$ cat config.mk
export PLATFORM = ihp-sg13g2
export DESIGN_NAME = keypad_word_assembler
export DESIGN_NICKNAME = d
export VERILOG_FILES = /design/src/rtl/keypad_word_assembler.sv
export SDC_FILE = /design/constraint.sdc
export NUM_CORES = 1
export LEC_CHECK = 0
export BUFFER_PORTS_ARGS = -buffer_cell sg13g2_buf_4
export CAP_MARGIN = 20
export CORE_MARGIN = 30
export CORE_UTILIZATION = 40
export CTS_BUF_LIST = sg13g2_buf_8
export DETAILED_ROUTE_END_ITERATION = 8
export PLACE_DENSITY = 0.72
export SYNTH_ARGS = -nofsm -noshare
export SYNTH_HDL_FRONTEND = slang
export SYNTH_SLANG_ARGS = --single-unit
$ cat constraint.sdc
create_clock -name clk -period 1.2 [get_ports clk]
set_input_delay 0.24 -clock clk [delete_from_list [all_inputs] [get_ports clk]]
set_output_delay 0.24 -clock clk [all_outputs]
set_load 0.01 [all_outputs]
$ cat src/rtl/keypad_word_assembler.sv
// Collects keypad nibbles into an address and a data word while the lock is open,
// then offers the finished word to a memory write port over a valid/ready handshake.
module keypad_word_assembler #(
  parameter int ADDR_NIBBLES = 1,
  parameter int DATA_NIBBLES = 2,
  parameter bit AUTO_INC     = 1'b1,
  localparam int CNT_W       = $clog2(DATA_NIBBLES + 1)
) (
  input  logic                      clk,
  input  logic                      rst,
  input  logic                      on,
  input  logic                      o_unlock,
  input  logic                      en_key,
  input  logic [3:0]                key,
  input  logic                      addr_data,
  input  logic                      clr,
  input  logic                      commit,
  input  logic                      wr_ready,
  output logic                      wr_valid,
  output logic [4*ADDR_NIBBLES-1:0] addr_out,
  output logic [4*DATA_NIBBLES-1:0] data_out,
  output logic [CNT_W-1:0]          data_cnt,
  output logic                      overflow,
  output logic                      commit_err
);

  localparam int AW = 4 * ADDR_NIBBLES;
  localparam int DW = 4 * DATA_NIBBLES;
  localparam logic [CNT_W-1:0] FULL_CNT = CNT_W'(DATA_NIBBLES);

  typedef enum logic {
    ENTRY    = 1'b0,
    WAIT_ACK = 1'b1
  } state_t;

  state_t        state;
  logic          data_full;
  logic [AW-1:0] addr_shifted;
  logic [DW-1:0] data_with_key;

  assign data_full = (data_cnt == FULL_CNT);

  // New address nibble enters at the bottom; the oldest one falls off the top.
  generate
    if (ADDR_NIBBLES == 1) begin : g_addr_one
      assign addr_shifted = key;
    end else begin : g_addr_multi
      assign addr_shifted = {addr_out[AW-5:0], key};
    end
  endgenerate

  generate
    for (genvar gi = 0; gi < DATA_NIBBLES; gi++) begin : g_nibble
      assign data_with_key[4*gi +: 4] = (data_cnt == CNT_W'(gi)) ? key : data_out[4*gi +: 4];
    end
  endgenerate

  always_ff @(posedge clk) begin
    if (rst) begin
      state      <= ENTRY;
      wr_valid   <= 1'b0;
      addr_out   <= '0;
      data_out   <= '0;
      data_cnt   <= '0;
      overflow   <= 1'b0;
      commit_err <= 1'b0;
    end else begin
      overflow   <= 1'b0;
      commit_err <= 1'b0;
      // Losing the unlock aborts any pending write but keeps the address.
      if (!o_unlock) begin
        state    <= ENTRY;
        wr_valid <= 1'b0;
        data_out <= '0;
        data_cnt <= '0;
      end else if (on) begin
        case (state)
          ENTRY: begin
            if (commit && data_full) begin
              state    <= WAIT_ACK;
              wr_valid <= 1'b1;
            end else begin
              if (commit) begin
                commit_err <= 1'b1;
              end
              if (clr) begin
                data_out <= '0;
                data_cnt <= '0;
              end else if (en_key) begin
                if (addr_data) begin
                  addr_out <= addr_shifted;
                end else if (data_full) begin
                  overflow <= 1'b1;
                end else begin
                  data_out <= data_with_key;
                  data_cnt <= data_cnt + 1'b1;
                end
              end
            end
          end
          WAIT_ACK: begin
            if (wr_ready) begin
              state    <= ENTRY;
              wr_valid <= 1'b0;
              data_out <= '0;
              data_cnt <= '0;
              if (AUTO_INC) begin
                addr_out <= addr_out + 1'b1;
              end
            end
          end
          default: state <= ENTRY;
        endcase
      end
    end
  end

endmodule

# Word-level counts from Yosys, hierarchy flattened

Cells that the tools add are included.

Multiplexer cells: 30
Equality and inequality tests: 13
Reductions and logical operators: 10
Bitwise logic cells: 4
$add $sub $neg: 2

Operators with widths:

| cell                  | number |
|---|---|
| $mux W8               | 6 |
| $mux W4               | 7 |
| $reduce_and A7 Y1     | 3 |
| $pmux W8 S2           | 1 |
| $ne A3 B3 Y1 const B  | 5 |
| $mux W2               | 6 |
| $ne A2 B2 Y1 const B  | 6 |
| $pmux W4 S2           | 1 |
| $reduce_or A8 Y1      | 1 |
| $mux W1               | 6 |
| $reduce_and A6 Y1     | 1 |
| $reduce_or A5 Y1      | 1 |
| $add A4 B1 Y4 const B | 1 |
| $not A1 Y1            | 4 |
| $pmux W1 S2           | 2 |
| $pmux W2 S2           | 1 |
| $reduce_and A3 Y1     | 1 |
| $add A2 B1 Y2 const B | 1 |
| $eq A2 B1 Y1 const B  | 1 |
| $eq A2 B2 Y1 const B  | 1 |
| $logic_not A2 Y1      | 1 |
| $reduce_or A2 Y1      | 1 |
| $logic_and A1 B1 Y1   | 1 |

Bits of input ports: 13
Output and inout port bits: 17
Register bits after elaboration: 18
Logic and storage cells: 67

# Depth between registers and ports, before layout

Gate-level depths: netlist (run 1).

Word-level depth: 8
Mapped depth: 7
Mapped depth without buffers: 4

# Worst setup path before layout (run 1)

OpenSTA, ideal clock, no wires.

Path type: input -> register
Start point: input port commit
End point: register data_out[2]
Data arrival time: 0.847 ns
Stages on the path: 6
Required time: 1.074 ns
Path slack: 0.227 ns
Cell sequence: nor2b_2 -> a221oi_1 -> buf_4 -> buf_8 -> nand4_1 -> a21oi_1

Word-level cells in the longest chain between the ends: 3

RTL lines:

| what                               | RTL line | RTL |
|---|---|---|
| start: declaration                 | 17       | `input logic commit,` |
| $logic_and A1 B1 Y1                | 79       | `if (commit && data_full) begin` |
| $ne A2 B2 Y1 (no source line)      | n/a      |  |
| $reduce_and A7 Y1 (no source line) | n/a      |  |
| end signal: assignment             | 95       | `data_out <= data_with_key;` |
| end: declaration                   | 21       | `output logic [4*DATA_NIBBLES-1:0] data_out,` |

Every way passes these cells.
A chain may end at the register's enable or synchronous reset.

# Worst setup path after layout (run 1)

Start point: register data_cnt[1]
End point: register data_out[2]

Word-level cells in the longest chain between the ends: 4
Elaborated cells on any way between the ends: 7

RTL lines:

| what                                   | RTL line | RTL |
|---|---|---|
| start: declaration                     | 22       | `output logic [CNT_W-1:0] data_cnt,` |
| start signal: assignment               | 96       | `data_cnt <= data_cnt + 1'b1;` |
| $eq A2 B2 Y1                           | 41       | `assign data_full = (data_cnt == FULL_CNT);` |
| $logic_and A1 B1 Y1                    | 79       |  |
| $ne A2 B2 Y1 (no source line)          | n/a      |  |
| $reduce_and A7 Y1 (no source line) (*) | n/a      |  |

Every way passes the cells marked *; elsewhere a longest branch is shown, timed or not.

==> impl_metrics.tcl, run 1 <==
set metrics [dict create \
    status "finished, final reports clean" \
    antenna_cells 0 \
    drv_slew 0 \
    metal2Wirelength_um 2220 \
    cp-end-kind "register" \
    setup.worst_path.end "data_out[2]" \
    ant_nets 0 \
    ys_seq_area_share_pct 44.8 \
    drtIter0Drc 61 \
    h-tree-depth 2 \
    critPathMaxFanout 7 \
    grt_use_total_pct 3.55 \
    root_buffer "buf_8" \
    drv_fanout 0 \
    powerDensity_nw_per_um2 536 \
    clk_latency_ns 0.14 \
    clock_skew_ns 0.00105 \
    cellLeakagePower_nw 144 \
    num_vias 1023 \
    max_freq_ghz 0.914 \
    syn_to_final_growth_pct 33.4 \
    post_drt_wl_per_cell_um 22.4 \
    critPathTopFamily "buffers and inverters" \
    ys_types 27 \
    final_cell_mix "buf_4 (29), dfrbpq_1 (18), tiehi (18)" \
    pre_cts_ws_ns 0.0221 \
    wl_metal3_um 1870 \
    drt_first_pass_iters 4 \
    synthCells 131 \
    power.total_w 0.00141 \
    ys_ff_latch 18 \
    cp.required_ns 1.21 \
    cp-startpoint "data_cnt[1]" \
    remaining_drc_errors 0 \
    io_pins 30 \
    grt_max_degree 9 \
    hold_violations 0 \
    cpPeakStageDelay_ns 0.20 \
    fin_util_pct 55.4 \
    r2r-start "data_cnt[1]" \
    post_drt_via_cell_ratio 5.44 \
    postSynthAreaPerCell_um2 15.0 \
    final_nets 201 \
    dieArea_um2 16900 \
    crit_buf_inv 2 \
    path_clk_slew_ns 0.02 \
    io_buffers 29 \
    grt_overflow_total 0 \
    cts_inserted_buffers 5 \
    fin_ws_ns 0.106 \
    core_area_um2 4740 \
    wl_metal4_um 108 \
    place_congestion 0.522 \
    reg2reg_to "data_out[2]" \
    layout_commonest_cell "buf_4" \
    setup_tns_ns 0 \
    die_w_um 130 \
    yosysWarnings 1 \
    clock-sinks 18 \
    max_slew_margin_pct 90.4 \
    cts_setup_buffers 0 \
    cp.depth 6 \
    ir_worst_vdd_mv 2.93 \
    drv_cap 0 \
    stdcell_area_um2 2630 \
    dpl.hpwl_um 3590 \
    placed_cell_area_um2 2490 \
    path_class "reg2reg" \
    taps 0 \
    grt_antenna_before_repair 0 \
    start_util_pct 41.6 \
    drt-total-wl_um 4200 \
    cp-start-kind "register" \
    drive_gt1_share_pct 21.3 \
    syn-cell-area_um2 1970 \
    arrival_ns 1.10 \
    first_global_vias 1061 \
    post-route-min-period_ns 1.09 \
    r2r_setup_slack_ns 0.11 \
    die_h_um 130 \
    ys.flop_type "dfrbpq_1" \
    worstMarginPinSlew_ns 0.240 \
    cp_slowest_cell "dfrbpq_1" \
    cts_tree "built" \
    grt_pass1_wl_um 6730 \
    cp_cell_sequence "nor2b_2, a221oi_1, buf_2, buf_1, nand4_1, a21oi_1" \
    reg2regPathDepth 6 \
    period_share_pct 91.1 \
    cts_buffer_depth 2 \
    rows 18 \
    min_path_type "in2reg" \
    setup_viol 0 \
    rsz0062_at_grt "false" \
]
==> worst min-delay path by stage <==
stage / depth (start not counted) / endpoint / startpoint
finish: 2 / addr_out[0] / rst
global route: 2 / addr_out[0] / rst
CTS: 2 / overflow / commit
detailed placement: 2 / data_out[5] / data_out[5]
global placement: 2 / data_out[5] / data_out[5]
floorplan: 2 / data_out[5] / data_out[5]
==> routing by layer <==
metal / up-vias / share of wire (%) / GRT usage [%]
Metal5: - / 0 / 0
Metal4: 0 / 2.6 / 0.0794
Metal1: 562 / - / -
Metal3: 20 / 45 / 5.85
Metal2: 441 / 53 / 8.57
==> cell usage after synthesis, types with 2 or more instances <==
cell	instances	area, µm²
dfrbpq_1	18	882
inv_1	13	70.8
o21ai_1	12	109
a21oi_1	11	99.8
nand2_1	10	72.6
nand2b_1	10	90.7
a21o_1	8	102
nand4_1	8	87.1
nand3_1	6	54.4
nor2_1	5	36.3
nor3_1	5	45.4
and2_1	4	36.3
and3_1	3	38.1
buf_8	3	70.8
buf_1	2	14.5
nor4_1	2	21.8
==> metrics by stage <==
stage                     cells  hold WS (ns)
after floorplan             148         0.297
after global placement      181         0.294
after detailed placement    181         0.293
after CTS                   188         0.239
after global routing        188         0.244
final                       188         0.245
==> power by group <==
| group | switching [W] | internal, W | total [W] |
|---|---|---|---|
| combinational | 0.0000613 | 0.0000480 | 0.000109 |
| sequential | 0.00000389 | 0.000822 | 0.000826 |
| clock | 0.000160 | 0.000311 | 0.000471 |
| total | 0.000225 | 0.00118 | 0.00141 |
==> cells by family after synthesis <==
group           share of synthesized area (%)
other cells                             0.369
compound gates                           16.5
mux                                     0.922
flops                                    44.8
buf+inv                                  8.66
simple gates                             28.8
==> final cells by class <==
class	count	area, µm²
clock inverter	2	10.9
inverter	13	70.8
clock buffer	5	118
multi-input combinational	93	918
timing repair buffer	39	495
fill	285	2110
sequential	18	882
tie	18	131
==> timing repair <==
| action | in CTS | in global routing |
|---|---|---|
| resized for setup | 0 | 2 |
| setup endpoints to repair | 0 | 6 |
| endpoints found under the hold margin | 0 | 0 |
| hold buffers | 0 | 0 |
==> registers in the layout (all words and copies together) (netlist names) <==
name / flops
data_out: 8
addr_out: 4
data_cnt: 2
commit_err: 1
overflow: 1
state: 1
wr_valid: 1
No activity file was read; power rests on OpenSTA's default activity.
==> inputs of run 2 (changes only) <==
==> constraint.sdc (replaced) <==
create_clock -name clk -period 1.2 [get_ports clk]
set_input_delay 0.12 -clock clk [delete_from_list [all_inputs] [get_ports clk]]
set_output_delay 0.12 -clock clk [all_outputs]
set_load 0.01 [all_outputs]
==> run 2 against run 1 <==
Effect of this change:
- first-iteration DRC count is 11% higher
- clock skew about the same
- largest power group unchanged
- routed wire length increased by 3.5%
- die area is the same
- utilization shrank 0.19 points
- total power increased by 0.73%
- global-route usage did not move
- setup slack better by 0.014 ns
- cell count unchanged
- hold slack worse by 0.12 ns
- maximum frequency is 1.3% higher
==> impl_metrics.tcl, run 2 (synthesis results as in run 1) <==
set metrics [dict create \
    status "finished, final reports clean" \
    ir_worst_vdd_mv 2.61 \
    setup_tns_ns 0 \
    drv_fanout 0 \
    grt_use_total_pct 3.55 \
    dieArea_um2 16900 \
    num_vias 989 \
    grt_overflow_total 0 \
    drive_gt1_share_pct 20.2 \
    clock-sinks 18 \
    hold_ws_ns 0.124 \
    cp-start-kind "register" \
    cp.required_ns 1.21 \
    period_share_pct 90.0 \
    hold_buffers 0 \
    max_slew_margin_pct 87.8 \
    post_drt_via_cell_ratio 5.26 \
    placed_cell_area_um2 2480 \
    r2r_setup_slack_ns 0.12 \
    cts_inserted_buffers 5 \
    taps 0 \
    drtIter0Drc 68 \
    cts_tree "built" \
    clk_latency_ns 0.14 \
    first_global_vias 1078 \
    drt_first_pass_iters 4 \
    grt_pass1_wl_um 6780 \
    clock_skew_ns 0.00127 \
    drt-total-wl_um 4350 \
    cts_buffer_depth 2 \
    start_util_pct 41.6 \
    max_freq_ghz 0.926 \
    fillCellCount 286 \
    worstMarginPinSlew_ns 0.305 \
    arrival_ns 1.09 \
    setup_viol 0 \
    fin_ws_ns 0.120 \
    h-tree-depth 2 \
    place_congestion 0.525 \
    critPathMaxFanout 7 \
    remaining_drc_errors 0 \
    post-route-min-period_ns 1.08 \
    core_area_um2 4740 \
    largest_reg_flops 8 \
    rows 18 \
    post_drt_wl_per_cell_um 23.1 \
    final_cell_mix "buf_4 (29), dfrbpq_1 (18), tiehi (18)" \
    regMostFlops "data_out" \
    cp-end-kind "register" \
    io_pins 30 \
    hold_violations 0 \
    die_h_um 130 \
    top_regs "data_out (8), addr_out (4), data_cnt (2)" \
    path_clk_slew_ns 0.03 \
    die_w_um 130 \
    drv_slew 0 \
    cellLeakagePower_nw 144 \
    pre_cts_ws_ns 0.0881 \
    grt_max_degree 9 \
    rsz0062_at_grt "false" \
    power.total_w 0.00142 \
    ant_nets 0 \
    layout_commonest_cell "buf_4" \
    stdcell_area_um2 2620 \
    antenna_cells 0 \
    powerDensity_nw_per_um2 542 \
    root_buffer "buf_8" \
    dpl.hpwl_um 3640 \
    path_class "reg2reg" \
    syn_to_final_growth_pct 32.9 \
    drv_cap 0 \
    final_nets 201 \
    min_path_type "in2reg" \
    grt_antenna_before_repair 0 \
    io_buffers 29 \
]
==> run 2: layout make-up <==
class	instances	area, µm²	area share, %
inverters	13	70.8	2.70
multi-input cells	93	909	34.7
repair buffers	39	495	18.9
clock buffers	5	118	4.51
tie cells	18	131	4.99
flip-flops and latches	18	882	33.7
clock inverters	2	10.9	0.416
==> run 2: worst paths after layout <==
kind,start,endpoint,cells after the start
min reg2reg,data_out[5],data_out[5],2
max,data_cnt[1],data_out[6],6
max reg2reg,data_cnt[1],data_out[6],6
min,rst,addr_out[0],2
==> run 2: stage by stage <==
step           utilization [%]  std cells
6_report                  55.2        188
5_1_grt                   55.2        188
4_1_cts                   55.1        187
3_5_place_dp              52.3        180
3_3_place_gp              52.3        180
2_1_floorplan                -        148
==> run 2: per-layer routing <==
layer   GRT usage (%)  vias to the layer above  wire [µm]
Metal5              0                        -          0
Metal4              0                        0         51
Metal3           5.52                       10       1840
Metal2           9.07                      419       2460
Metal1              -                      560          -
==> run 2: worst max-delay path: stages (launching register included) <==
cell and delay [ns]:
dfrbpq_1 0.20, nor2b_1 0.10, a221oi_1 0.14, buf_2 0.13, buf_1 0.14, nand4_1 0.14
a21oi_1 0.10
==> run 2: power by group <==
group / total [W] / internal, W / switching [W]
combinational: 0.000110 / 0.0000479 / 0.0000618
sequential: 0.000826 / 0.000822 / 0.00000370
clock: 0.000482 / 0.000311 / 0.000170
==> run 2: what timing repair did <==
action	CTS	global route
setup endpoints to repair	0	8
gates resized for setup	0	0
setup buffers	0	1
==> inputs of run 3 (changes only) <==
- clock period: 1.2 -> 1.25 ns (I/O delays scaled with it)
==> run 3 against run 2 <==
Effect of this change:
- utilization is 0.19 points lower
- total power is 4.9% lower
- design area shrank 0.35%
- critical path type unchanged
- critical endpoint is now addr_out[3]
- largest cell class unchanged
- largest power group unchanged
- highest routed layer unchanged
==> impl_metrics.tcl, run 3 (synthesis results as in run 1) <==
set metrics [dict create \
    period_share_pct 88.8 \
    drt-total-wl_um 4220 \
    largest_reg_flops 8 \
    r2r-start "data_cnt[1]" \
    grt_antenna_before_repair 0 \
    top_usage_layer "Metal2" \
    path_class "reg2reg" \
    remaining_drc_errors 0 \
    grt_pass1_wl_um 6540 \
    cp-start-kind "register" \
    clock-sinks 18 \
    cpPeakStageDelay_ns 0.20 \
    drt_first_pass_iters 4 \
    max_slew_margin_pct 87.4 \
    h-tree-depth 2 \
    layout_commonest_cell "buf_4" \
    cts_resized 0 \
    rows 18 \
    post-route-min-period_ns 1.11 \
    grt_max_degree 9 \
    die_w_um 130 \
    rsz0062_at_grt "false" \
    arrival_ns 1.12 \
    grt_use_total_pct 3.44 \
    clock_skew_ns 0.00160 \
    setup_viol 0 \
    final_cell_mix "buf_4 (29), dfrbpq_1 (18), tiehi (18)" \
    min_path_type "in2reg" \
    antenna_cells 0 \
    die_h_um 130 \
    drv_slew 0 \
    top_regs "data_out (8), addr_out (4), data_cnt (2)" \
    hold_violations 0 \
    cellLeakagePower_nw 144 \
    drtIter0Drc 51 \
    cp.required_ns 1.26 \
    start_util_pct 41.6 \
    cts_tree "built" \
    drv_cap 0 \
    gr-usage-metal3_pct 5.60 \
    drv_fanout 0 \
    status "finished, final reports clean" \
    power.total_w 0.00135 \
    min_to "addr_out[0]" \
    hp-start "rst" \
    max_freq_ghz 0.901 \
    cp_slowest_cell "dfrbpq_1" \
    io_pins 30 \
    taps 0 \
    cts_buffer_depth 2 \
    clk_latency_ns 0.14 \
    hold_path_depth 2 \
    worstMarginPinSlew_ns 0.316 \
    cts_inserted_buffers 5 \
    r2r_setup_slack_ns 0.14 \
    powerDensity_nw_per_um2 517 \
    fillCellCount 287 \
    num_vias 1013 \
    setup_tns_ns 0 \
    cp_cell_sequence "nor2b_1, a221oi_1, buf_1, buf_1, and3_1, o21ai_1" \
    cp_common_cell "buf_1" \
    dpl.hpwl_um 3590 \
    dieArea_um2 16900 \
    root_buffer "buf_8" \
    post_drt_wl_per_cell_um 22.6 \
    reg2reg_to "addr_out[3]" \
    hold_buffers 0 \
    ant_nets 0 \
    first_global_vias 1024 \
    use_metal4_pct 0 \
    regMostFlops "data_out" \
    drive_gt1_share_pct 19.8 \
    reg2regPathDepth 6 \
    core_area_um2 4740 \
    cp-end-kind "register" \
    ir_worst_vdd_mv 9.57 \
    critPathMaxFanout 8 \
    post_drt_via_cell_ratio 5.42 \
    metal2_usage_pct 8.47 \
    path_clk_slew_ns 0.03 \
    place_congestion 0.523 \
    grt_overflow_total 0 \
    final_nets 200 \
    io_buffers 29 \
    syn_to_final_growth_pct 32.4 \
    cts_setup_buffers 0 \
]
run 3: cell types whose count changed in the layout (fill, tap and decap cells not counted), sizes merged:
| cell | delta |
|---|---|
| buf | -1 |
run 3: per-stage QoR:
step                      area [µm²]  utilization (%)  instances  setup slack [ns]  hold WS [ns]
final                           2610             55.1        187             0.140         0.133
after global placement          2480             52.3        180             0.197         0.274
after floorplan                 2090                -        148             0.294         0.183
after CTS                       2610             55.1        187             0.137         0.128
after detailed placement        2480             52.3        180             0.158         0.273
after global routing            2610             55.1        187            0.0383         0.127
run 3: cell type report:
class                   count  area, µm²  area share (%)
inverters                  13       70.8            2.71
repair buffers             38        486            18.6
tie cells                  18        131            5.01
multi-input cells          93        909            34.9
flip-flops and latches     18        882            33.8
clock buffers               5        118            4.52
clock inverters             2       10.9           0.418
run 3: worst max-delay path, delay by kind of cell, from the launching register on:
family | cells | cell delay, ns
flip-flops | 1 | 0.20
buffers and inverters | 2 | 0.33
AO/OA/AOI/OAI | 2 | 0.20
AND/OR/NAND/NOR | 2 | 0.26
run 3: routing by layer:
metal / up-vias / routed length, µm
Metal5: - / 0
Metal2: 442 / 2260
Metal4: 0 / 78
Metal3: 11 / 1880
Metal1: 560 / -
run 3: worst max-delay path by stage:
stage | from | endpoint | slack [ns]
6_report | data_cnt[1] | addr_out[3] | 0.14
5_1_grt | state | addr_out[3] | 0.04
4_1_cts | data_cnt[0] | addr_out[3] | 0.14
3_5_place_dp | state | addr_out[3] | 0.16
3_3_place_gp | data_cnt[1] | addr_out[2] | 0.20
2_1_floorplan | data_cnt[1] | data_out[2] | 0.29
run 3: report_power, final:
| part | total, W | switching (W) | internal [W] |
|---|---|---|---|
| Combinational | 0.000105 | 0.0000592 | 0.0000454 |
| Sequential | 0.000793 | 0.00000391 | 0.000789 |
| Clock | 0.000449 | 0.000151 | 0.000299 |
| Total | 0.00135 | 0.000214 | 0.00113 |
